**src/rtl/b_reg_if.sv**
```systemverilog
// Bus bundle for the NSC-8 B operand register: two load strobes, data bus in, and register contents out.
interface b_reg_if #(
    parameter int N = 8
);
    logic         load_immediate_b;
    logic         load_b;
    logic [N-1:0] data_in;
    logic [N-1:0] data_out;

    // There is no valid/ready handshake. A load strobe is a one-cycle command
    // that is sampled on the rising clk edge together with data_in. data_out
    // shows the result from the following edge onward and is always valid.
    modport master (
        output load_immediate_b,
        output load_b,
        output data_in,
        input  data_out
    );

    modport slave (
        input  load_immediate_b,
        input  load_b,
        input  data_in,
        output data_out
    );
endinterface

```
**src/rtl/b_reg.sv**
```systemverilog
// B operand register for the NSC-8 ALU: loads the full bus word or the zero-extended immediate field.
module b_reg #(
    parameter int N     = 8,
    parameter int IMM_W = 4
) (
    input  logic    clk,
    input  logic    rst_n,
    b_reg_if.slave  bus
);
    logic [N-1:0] b_q;
    logic [N-1:0] imm_ext;

    // The upper bits are cleared on an immediate load, so the register never
    // holds a mix of old and new data.
    assign imm_ext = {{(N-IMM_W){1'b0}}, bus.data_in[IMM_W-1:0]};

    always_ff @(posedge clk) begin
        if (!rst_n) begin
            b_q <= '0;
        end else if (bus.load_b) begin
            b_q <= bus.data_in;
        end else if (bus.load_immediate_b) begin
            b_q <= imm_ext;
        end
    end

    assign bus.data_out = b_q;
endmodule

```
**src/flat_wrapper.sv**
```systemverilog
// flat-port wrapper written by rule: the top's interface ports become plain ports
module b_reg_flat 
#(
    parameter int N     = 8,
    parameter int IMM_W = 4
)
  (clk, rst_n, bus_load_immediate_b, bus_load_b, bus_data_in, bus_data_out);
  b_reg_if #(.N(N)) bus_i ();
  input  logic clk;
  input  logic rst_n;
  input wire logic [$bits(bus_i.load_immediate_b)-1:0] bus_load_immediate_b;
  input wire logic [$bits(bus_i.load_b)-1:0] bus_load_b;
  input wire logic [$bits(bus_i.data_in)-1:0] bus_data_in;
  output wire logic [$bits(bus_i.data_out)-1:0] bus_data_out;
  assign bus_i.load_immediate_b = bus_load_immediate_b;
  assign bus_i.load_b = bus_load_b;
  assign bus_i.data_in = bus_data_in;
  assign bus_data_out = bus_i.data_out;
  b_reg #(.N(N), .IMM_W(IMM_W)) u_core (.clk(clk), .rst_n(rst_n), .bus(bus_i));
endmodule
```
**config.mk**
```make
export PLATFORM = asap7
export DESIGN_NAME = b_reg_flat
export DESIGN_NICKNAME = d
export VERILOG_FILES = /design/src/rtl/b_reg_if.sv /design/src/rtl/b_reg.sv /design/src/flat_wrapper.sv
export SDC_FILE = /design/constraint.sdc
export NUM_CORES = 1
export LEC_CHECK = 0
export BUFFER_PORTS_ARGS = -buffer_cell BUFx2_ASAP7_75t_R
export CAP_MARGIN = 20
export CORE_AREA = 1 1 5.1 5.3
export CORNER = BC
export CTS_CLUSTER_DIAMETER = 15
export DETAILED_ROUTE_END_ITERATION = 16
export DIE_AREA = 0 0 6.1 6.3
export PLACE_DENSITY = 0.61
export REMOVE_ABC_BUFFERS = 1
export SLEW_MARGIN = 20
export SYNTH_ARGS = -nofsm -noshare
export SYNTH_HDL_FRONTEND = slang
export SYNTH_SLANG_ARGS = --single-unit
```
**constraint.sdc**
```tcl
# times in ps, capacitances in fF
create_clock -name clk -period 144 [get_ports clk]
set_clock_uncertainty 5 [all_clocks]
set_input_delay 14.4 -clock clk [delete_from_list [all_inputs] [get_ports clk]]
set_output_delay 14.4 -clock clk [all_outputs]
set_load 1 [all_outputs]
```
==> results.ini, run 1 <==
[timing]
drv_slew = 0
tns_ps = 0
tightestPinTransition_ps = 54.8
fmax_ghz = 9.16
rsz0062_at_grt = no
setup_viol = 0
holdWs_ps = 4.17
period_minus_slack_ps = 109
relSlewSlack_pct = 82.9
timing.final.crit_share_pct = 75.8
hold_violations = 0

[power_and_ir_drop]
p_per_area_nw_per_um2 = 22300
ir_drop_mv = 4.19
p_leak_nw = 4.14

[die]
io_pins = 20
fp.coreArea_um2 = 16.4
die_w_um = 6.10
std_cell_rows = 15
die_area_um2 = 38.4
start_util_pct = 32.9
die_h_um = 6.30

[logic_synthesis]
postSynthAreaPerCell_um2 = 0.125
ys_seq_elements = 8
netlist_instances = 43
synth.distinct_cells = 11
yosys_warnings = 1
ys_seq_area_share_pct = 43.2
mappedNetlistArea_um2 = 5.40

[worst_setup_path]
critPathRequiredTime_ps = 125
critPathArrivalTime_ps = 90
worstSetupPathType = register to output port
cp-start-kind = register
crit_fanout = 2
worstReg2RegStart = u_core.bus.data_out[5]
startpoint = u_core.bus.data_out[5]
worstSetupEndpointType = output port

[clock_network]
cts_sinks = 8
ctsHtreeMaxLevel = 1
cts_root_buf = BUFx2
cts_setup_buffers = 0
cts_buffer_depth = 2
cts_tree = built
cts_resized = 0
clk_latency_ps = 28
path_clk_slew_ps = 12
ctsHoldBuffers = 10
numCtsBuffers = 3

[cells_and_area]
num-nets-final = 87
antenna_cells = 0
fill_cells = 94
drive_gt1_share_pct = 45.2
largest_reg_flops = 8
syn_to_final_growth_pct = 54.6

[placement]
dp_hpwl_um = 82.5
port_buffers = 19
gp_congestion = 0.473

[route]
drcViolationCount = 0
first_pass_iters = 2
route.detailed.wl_per_inst_um = 1.05
final_antenna_net_count = 0
drt-total-wl_um = 108
via_per_inst = 4.54
drtIter0Drc = 2
num_vias = 468

[min_path]
hold_path.class = input port to register
min_from = bus_data_in[0]

[grt]
grt_pass1_vias = 506
overflow = 0
grt_pass1_wl_um = 178
grt_start_max_net_pins = 16
track_usage_pct = 3.83

[run]
drv_cap = 0

[status]
status = finished, final reports clean

-- where the power goes --
part           total [W]  internal [W]  switching [W]
Clock          0.0000573     0.0000279      0.0000294
Combinational  0.0000377     0.0000196      0.0000180
Sequential     0.0000914     0.0000886     0.00000273
-- worst paths after layout --
check | depth (start not counted) | slack, ps | end
max | 2 | 35 | bus_data_out[5]
min reg2reg | 2 | 40 | u_core.bus.data_out[4]
min | 4 | 4 | u_core.bus.data_out[0]
max reg2reg | 3 | 48 | u_core.bus.data_out[5]
-- per-layer routing --
metal | global-route usage, % | routed length [µm] | vias to the layer above | part of all wire (%)
M6 | 0 | 0 | 0 | 0
M5 | 5.01 | 16 | 0 | 15
M2 | 5.96 | 36 | 225 | 33
M4 | 1.72 | 10 | 17 | 9.3
M7 | 0 | 0 | - | 0
M3 | 6.51 | 44 | 27 | 41
M1 | - | - | 199 | -
-- layout by cell type (no fill, tap or decap) --
cell      netlist  layout
OR3x1           6       6
AOI21x1         6       6
OAI21x1         4       4
NAND2x1         2       2
AND2x2          1       1
INVx1          10      10
NOR2x1          2       2
DFFHQNx1        8       8
AO32x1          2       2
BUFx2           0      32
-- Yosys cell counts --
cell       n  share of area [%]
BUFx4f     1                2.2
OAI21x1    4                8.6
INVx1     10                8.1
NOR2x1     2                3.2
BUFx6f     1                2.7
AO32x1     2                4.3
NAND2x1    2                3.2
DFFHQNx1   8                 43
OR3x1      6                9.7
AOI21x1    6                 13
AND2x2     1                1.6
-- cell type report --
type                            count  area [µm²]  area share, %
Clock buffer                        3       0.219           2.62
Inverter                           10       0.437           5.24
Multi-Input combinational cell     23        2.36           28.3
Sequential cell                     8        2.33           28.0
Tap cell                           30       0.875           10.5
Timing Repair Buffer               29        2.11           25.3
-- through the flow --
stage	total power (W)	instances	util, %	area, µm²	setup slack (ps)
finish	0.000186	103	50.8	8.34	34.9
global route	0.000193	103	50.8	8.34	30.7
CTS	0.000189	103	50.8	8.34	33.1
detailed placement	0.000126	90	45.1	7.39	39.5
global placement	0.000126	90	45.1	7.39	40.6
floorplan	0.000107	41	-	5.13	60.5
-- logic make-up (layout without fill, tap and decap cells) --
group / after synthesis / in the layout / synth area share (%)
flops: 8 / 8 / 43.2
buf+inv: 12 / 42 / 13.0
simple gates: 11 / 11 / 17.8
compound gates: 12 / 12 / 25.9
-- critical path, cell delays in order (launching register included) --
cell,delay [ps]
DFFHQNx1,40
INVx1,8
BUFx2,14
Note: power is estimated with default switching activity, not from simulation.
==> inputs of run 2 (changes only) <==
--- a/config.mk
+++ b/config.mk
@@ -12,7 +12,7 @@
 export CTS_CLUSTER_DIAMETER = 15
 export DETAILED_ROUTE_END_ITERATION = 16
 export DIE_AREA = 0 0 6.1 6.3
-export PLACE_DENSITY = 0.61
+export PLACE_DENSITY = 0.63
 export REMOVE_ABC_BUFFERS = 1
 export SLEW_MARGIN = 20
 export SYNTH_ARGS = -nofsm -noshare
==> constraint.sdc (replaced) <==
# times in ps, capacitances in fF
create_clock -name clk -period 100 [get_ports clk]
set_clock_uncertainty 5 [all_clocks]
set_input_delay 10 -clock clk [delete_from_list [all_inputs] [get_ports clk]]
set_output_delay 10 -clock clk [all_outputs]
set_load 1 [all_outputs]
==> results.ini, run 2 (same netlist as run 1, synthesis figures left out) <==
[timing]
timing.final.crit_share_pct = 102
period_minus_slack_ps = 102
fmax_ghz = 9.77
relSlewSlack_pct = 83.3  ; +0.38 points
tightestPinTransition_ps = 53.6  ; -1.22 ps
rsz0062_at_grt = yes
drv_slew = 0  ; unchanged
hold_violations = 0  ; unchanged
setup_viol = 8  ; +8
tns_ps = -12.1  ; -12.1 ps
setup_slack_ps = -2.31  ; -37.2 ps
holdWs_ps = 0.874  ; -3.30 ps

[clock_network]
clk_latency_ps = 27  ; about the same
cts_buffer_depth = 2  ; unchanged
numCtsBuffers = 3  ; unchanged
ctsHtreeMaxLevel = 1  ; unchanged
cts_tree = built
cts_sinks = 8  ; unchanged
path_clk_slew_ps = 11  ; about the same
cts_root_buf = BUFx2

[power_and_ir_drop]
p_switching_w = 0.0000709  ; +41%
p_total_w = 0.000274  ; +47%
p_per_area_nw_per_um2 = 30900  ; +38%
p_seq_share_pct = 48.0  ; -1.0 points
power_frac_comb_pct = 23.2  ; +3.0 points
power.share.clock_pct = 28.8  ; -2.0 points
power.share.switching_pct = 25.9  ; -1.0 points
p_int_w = 0.000203  ; +49%
p_leak_nw = 4.77  ; +15%
ir_drop_mv = 8.15  ; +95%

[grt]
overflow = 0  ; unchanged
track_usage_pct = 4.37  ; +0.54 points
grt_pass1_vias = 540  ; +6.7%
grt_pass1_wl_um = 204  ; +15%
grt_start_max_net_pins = 16  ; unchanged

[status]
status = finished, violations left
failed_checks = negative setup slack

[cells_and_area]
drive_gt1_share_pct = 48.7  ; +3.5 points
num-nets-final = 92  ; +5.7%
fin_cells = 108  ; +4.9%
antenna_cells = 0  ; unchanged
final_cell_mix = 25 x BUFx2, 12 x BUFx3, 10 x INVx1, 8 x DFFHQNx1
mostFrequentLayoutCell = BUFx2
finish.utilization_pct = 54.1  ; +3.3 points
syn_to_final_growth_pct = 64.6
largest_reg_flops = 8  ; unchanged

[die]
std_cell_rows = 15  ; unchanged
fp.coreArea_um2 = 16.4  ; unchanged
start_util_pct = 32.9  ; unchanged
die_h_um = 6.30  ; unchanged
io_pins = 20  ; unchanged
die_area_um2 = 38.4  ; unchanged
die_w_um = 6.10  ; unchanged

[min_path]
hold_path.class = input port to register
holdPathEnd = u_core.bus.data_out[2]
min_from = bus_data_in[2]
holdPathStages = 4  ; unchanged

[route]
route.detailed.wl_per_inst_um = 1.08  ; +3.3%
first_pass_iters = 2  ; unchanged
drcViolationCount = 0  ; unchanged
drtIter0Drc = 36  ; +34
num_vias = 496  ; +6.0%
final_antenna_net_count = 0  ; unchanged
via_per_inst = 4.59  ; +1.1%
drt-total-wl_um = 117  ; +8.3%

[placement]
placed_cells = 91  ; +1.1%
port_buffers = 19  ; unchanged
dp_hpwl_um = 80.2  ; -2.8%
gp_congestion = 0.478  ; +1.1%

[worst_setup_path]
worstReg2RegStart = u_core.bus.data_out[3]
worstSetupPathType = register to output port
worstSetupEndpointType = output port
path_cells = INVx1 > BUFx3
critPathArrivalTime_ps = 87  ; -2 ps
crit_slowest_cell = DFFHQNx1
regToRegSetupSlack_ps = 2  ; -46 ps
cp_slowest_stage_delay_ps = 39  ; about the same
critPathRequiredTime_ps = 85  ; -40 ps
reg2regPathDepth = 3  ; unchanged
crit_fanout = 2  ; unchanged
worst_r2r_endpoint = u_core.bus.data_out[3]
cp-start-kind = register

[run]
drv_cap = 0  ; unchanged

## run 2: how the worst max path moves through the flow
stage,slack (ps),startpoint,cells after the start,endpoint
global placement,2,bus_load_b,3,u_core.bus.data_out[6]
global route,-6,u_core.bus.data_out[3],2,bus_data_out[3]
CTS,-3,u_core.bus.data_out[1],2,bus_data_out[1]
finish,-2,u_core.bus.data_out[3],2,bus_data_out[3]
floorplan,17,u_core.bus.data_out[5],2,u_core.bus.data_out[5]
detailed placement,1,bus_load_b,3,u_core.bus.data_out[6]
## run 2: area by class of cell
| cell class | instances | area (µm²) |
|---|---|---|
| Inverter | 10 | 0.437 |
| Fill cell | 91 | 7.52 |
| Clock buffer | 3 | 0.219 |
| Multi-Input combinational cell | 23 | 2.36 |
| Tap cell | 30 | 0.875 |
| Timing Repair Buffer | 34 | 2.65 |
| Sequential cell | 8 | 2.33 |
## run 2: power groups by stage
stage / Sequential, W / Clock [W] / Combinational [W]
floorplan: 0.000135 / 0 / 0.0000197
global placement: 0.000135 / 0 / 0.0000472
detailed placement: 0.000135 / 0 / 0.0000476
CTS: 0.000132 / 0.0000811 / 0.0000605
global route: 0.000132 / 0.0000866 / 0.0000666
finish: 0.000131 / 0.0000790 / 0.0000635
## run 2: what timing repair did
| item | in CTS | in global routing |
|---|---|---|
| resized for setup | 8 | 0 |
| hold buffers | 9 | 2 |
| pin swaps | 0 | 0 |
| setup endpoints to repair | 8 | 8 |
| setup buffers | 2 | 1 |
| hold endpoints to repair | 8 | 2 |
## run 2: worst max-delay path: cells and delay by family (launching register included)
kind | cells | cell delay (ps)
DFF | 1 | 39
buffers and inverters | 2 | 20
## run 2: metrics by stage
stage | area, µm² | worst slack (ps)
2_1_floorplan | 5.13 | 16.5
3_3_place_gp | 7.48 | 1.61
3_5_place_dp | 7.48 | 0.951
4_1_cts | 8.65 | -3.38
5_1_grt | 8.88 | -6.22
6_report | 8.88 | -2.31
## run 2: per-layer routing
layer  wire (µm)  GRT usage (%)  share of wire [%]
M3            52           7.65                 44
M6             0              0                  0
M4            13           3.78                 11
M5            14           3.48                 12
M2            37           7.01                 32
M7             0              0                  0
==> inputs of run 3 (changes only) <==
--- a/config.mk
+++ b/config.mk
@@ -5,6 +5,7 @@
 export SDC_FILE = /design/constraint.sdc
 export NUM_CORES = 1
 export LEC_CHECK = 0
+export ABC_AREA = 1
 export BUFFER_PORTS_ARGS = -buffer_cell BUFx2_ASAP7_75t_R
 export CAP_MARGIN = 20
 export CORE_AREA = 1 1 5.1 5.3
@@ -12,7 +13,7 @@
 export CTS_CLUSTER_DIAMETER = 15
 export DETAILED_ROUTE_END_ITERATION = 16
 export DIE_AREA = 0 0 6.1 6.3
-export PLACE_DENSITY = 0.63
+export PLACE_DENSITY = 0.67
 export REMOVE_ABC_BUFFERS = 1
 export SLEW_MARGIN = 20
 export SYNTH_ARGS = -nofsm -noshare
==> results.ini, run 3 <==
[status]
status = finished, violations left
failed_checks = negative setup slack

[timing]
rsz0062_at_grt = yes
relSlewSlack_pct = 78.2  ; -5.0 points
hold_violations = 0  ; unchanged
setup_slack_ps = -1.16  ; +1.15 ps
setup_viol = 8  ; unchanged
drv_slew = 0  ; unchanged
period_minus_slack_ps = 101  ; -1.15 ps
fmax_ghz = 9.89  ; +1.1%
timing.final.crit_share_pct = 101  ; -1.2 points
tightestPinTransition_ps = 69.7  ; +16.1 ps

[die]
start_util_pct = 36.4  ; +3.5 points
die_h_um = 6.30  ; unchanged
die_area_um2 = 38.4  ; unchanged
std_cell_rows = 15  ; unchanged
die_w_um = 6.10  ; unchanged
io_pins = 20  ; unchanged
fp.coreArea_um2 = 16.4  ; unchanged

[placement]
placed_cells = 93  ; +2.2%
port_buffers = 19  ; unchanged
gp_congestion = 0.476  ; -0.42%
dp_hpwl_um = 83.2  ; +3.7%

[grt]
track_usage_pct = 4.02  ; -0.35 points
grt_pass1_wl_um = 192  ; -5.9%
grt_start_max_net_pins = 9  ; -7
overflow = 0  ; unchanged
grt_pass1_vias = 523  ; -3.1%

[min_path]
holdPathStages = 4  ; unchanged
holdPathEnd = u_core.bus.data_out[3]
hold_path.class = input port to register
min_from = bus_data_in[3]

[worst_setup_path]
path_cells = INVx2 > BUFx3
worstSetupPathType = register to output port
worstSetupEndpointType = output port
critPathArrivalTime_ps = 86  ; about the same
worstReg2RegStart = u_core.bus.data_out[5]
reg2regPathDepth = 4  ; +1
cp-start-kind = register
worst_r2r_endpoint = u_core.bus.data_out[5]
critPathRequiredTime_ps = 85  ; about the same
regToRegSetupSlack_ps = 9  ; +8 ps
crit_slowest_cell = DFFHQNx1
cp_slowest_stage_delay_ps = 39  ; about the same
cp_top_family = flip-flops
crit_buf_inv = 2  ; unchanged
crit_fanout = 2  ; unchanged

[clock_network]
ctsHtreeMaxLevel = 1  ; unchanged
clk_latency_ps = 27  ; about the same
cts_sinks = 8  ; unchanged
cts_root_buf = BUFx2
path_clk_slew_ps = 11  ; about the same
numCtsBuffers = 3  ; unchanged
cts_buffer_depth = 2  ; unchanged
cts_tree = built

[logic_synthesis]
ys_seq_area_share_pct = 39.1  ; -4.1 points
yosys-top-cells-area = DFFHQNx1 39%, NAND2x1 18%, AOI21x1 16%
async_reset_ff_share_pct = 0  ; unchanged
synth.distinct_cells = 8  ; -3
netlist_instances = 44  ; +2.3%
yosys_warnings = 1  ; unchanged
synth_top_cell_by_area = DFFHQNx1
synthFlopType = DFFHQNx1
synth_top_area_share_pct = 39.1  ; -4.1 points
postSynthAreaPerCell_um2 = 0.136  ; +8.0%
synth_common_cells = 12 x NAND2x1, 8 x AOI21x1, 8 x DFFHQNx1, 8 x INVx2, 4 x OAI21x1
ys_seq_elements = 8  ; unchanged
mappedNetlistArea_um2 = 5.96  ; +11%
yosysMostFrequentCell = NAND2x1

[cells_and_area]
antenna_cells = 0  ; unchanged
mostFrequentLayoutCell = BUFx2
final_cell_mix = 23 x BUFx2, 17 x BUFx3, 12 x NAND2x1
num-nets-final = 97  ; +5.4%
fin_cells = 113  ; +4.6%
drive_gt1_share_pct = 60.2  ; +12 points
syn_to_final_growth_pct = 61.4
largest_reg_flops = 8  ; unchanged
fill_cells = 97  ; +6.6%

[route]
drt-total-wl_um = 111  ; -5.1%
first_pass_iters = 2  ; unchanged
num_vias = 478  ; -3.6%
final_antenna_net_count = 0  ; unchanged
drcViolationCount = 0  ; unchanged
dr_wl_m4_um = 14  ; +7.7%
wl_m3_um = 46  ; -12%
wl_m2_um = 43  ; +16%
drtIter0Drc = 6  ; -83%
via_per_inst = 4.23  ; -7.9%
route.detailed.wl_per_inst_um = 0.982  ; -9.3%
top_layer = M5

[power_and_ir_drop]
p_leak_nw = 5.43  ; +14%
p_total_w = 0.000285  ; +3.9%
ir_drop_mv = 8.12  ; -0.28%
p_per_area_nw_per_um2 = 29600  ; -4.1%

[run]
drv_cap = 0  ; unchanged

==> run 3: cell families after synthesis <==
group | after synthesis | synth area share [%]
buffers and inverters | 11 | 17.4
AOI/OAI and AO/OA | 12 | 23.5
and+or+nand+nor | 13 | 20.0
DFF | 8 | 39.1
==> run 3: per-layer routing <==
metal | global-route usage, % | vias up
M1 | - | 211
M2 | 7.61 | 230
M3 | 6.92 | 25
M4 | 3.21 | 12
M5 | 2.39 | 0
M6 | 0 | 0
M7 | 0 | -
==> run 3: cell type report <==
class                           instances  area [µm²]  share of cell area, %
Sequential cell                         8        2.33                   24.2
Tap cell                               30       0.875                   9.09
Timing Repair Buffer                   38        3.09                   32.1
Multi-Input combinational cell         25        2.60                   27.0
Clock buffer                            3       0.219                   2.27
Inverter                                9       0.510                   5.30
==> run 3: repair_timing <==
action / CTS / global route
pin swaps: 0 / 0
gates resized for setup: 8 / 0
hold endpoints to repair: 8 / 1
setup buffers: 6 / 2
hold buffers: 8 / 1
endpoints found under the setup margin: 8 / 8
==> run 3: per-stage QoR <==
step | hold WS, ps | cell area [µm²] | setup TNS (ps) | setup slack (ps) | util (%)
floorplan | 5.36 | 5.44 | 0 | 22.8 | -
detailed placement | 18.6 | 7.93 | 0 | 15.0 | 48.4
global route | 0.106 | 9.62 | -30.6 | -4.86 | 58.7
finish | 0.542 | 9.62 | -3.96 | -1.16 | 58.7
CTS | 0.159 | 9.37 | -9.31 | -2.05 | 57.2
global placement | 18.4 | 7.93 | 0 | 15.5 | 48.4
==> run 3: worst max-delay path by stage <==
stage | from | endpoint | slack (ps) | cells past startpoint
after floorplan | u_core.bus.data_out[0] | u_core.bus.data_out[0] | 23 | 3
after CTS | u_core.bus.data_out[3] | bus_data_out[3] | -2 | 2
final | u_core.bus.data_out[0] | bus_data_out[0] | -1 | 2
after detailed placement | bus_load_b | u_core.bus.data_out[5] | 15 | 4
after global routing | u_core.bus.data_out[2] | bus_data_out[2] | -5 | 2
after global placement | bus_load_b | u_core.bus.data_out[7] | 15 | 4
==> run 3: where the power goes <==
group | switching [W] | internal, W | leakage [nW]
clock network | 0.0000400 | 0.0000402 | 0.130
registers | 0.00000335 | 0.000128 | 1.29
logic | 0.0000335 | 0.0000402 | 4.01
total | 0.0000768 | 0.000208 | 5.43
==> run 3: worst register-to-register path: stages (launching register included) <==
cell	delay [ps]
DFFHQNx1	37
INVx2	8
BUFx3	13
NAND2x1	7
AOI21x1	10
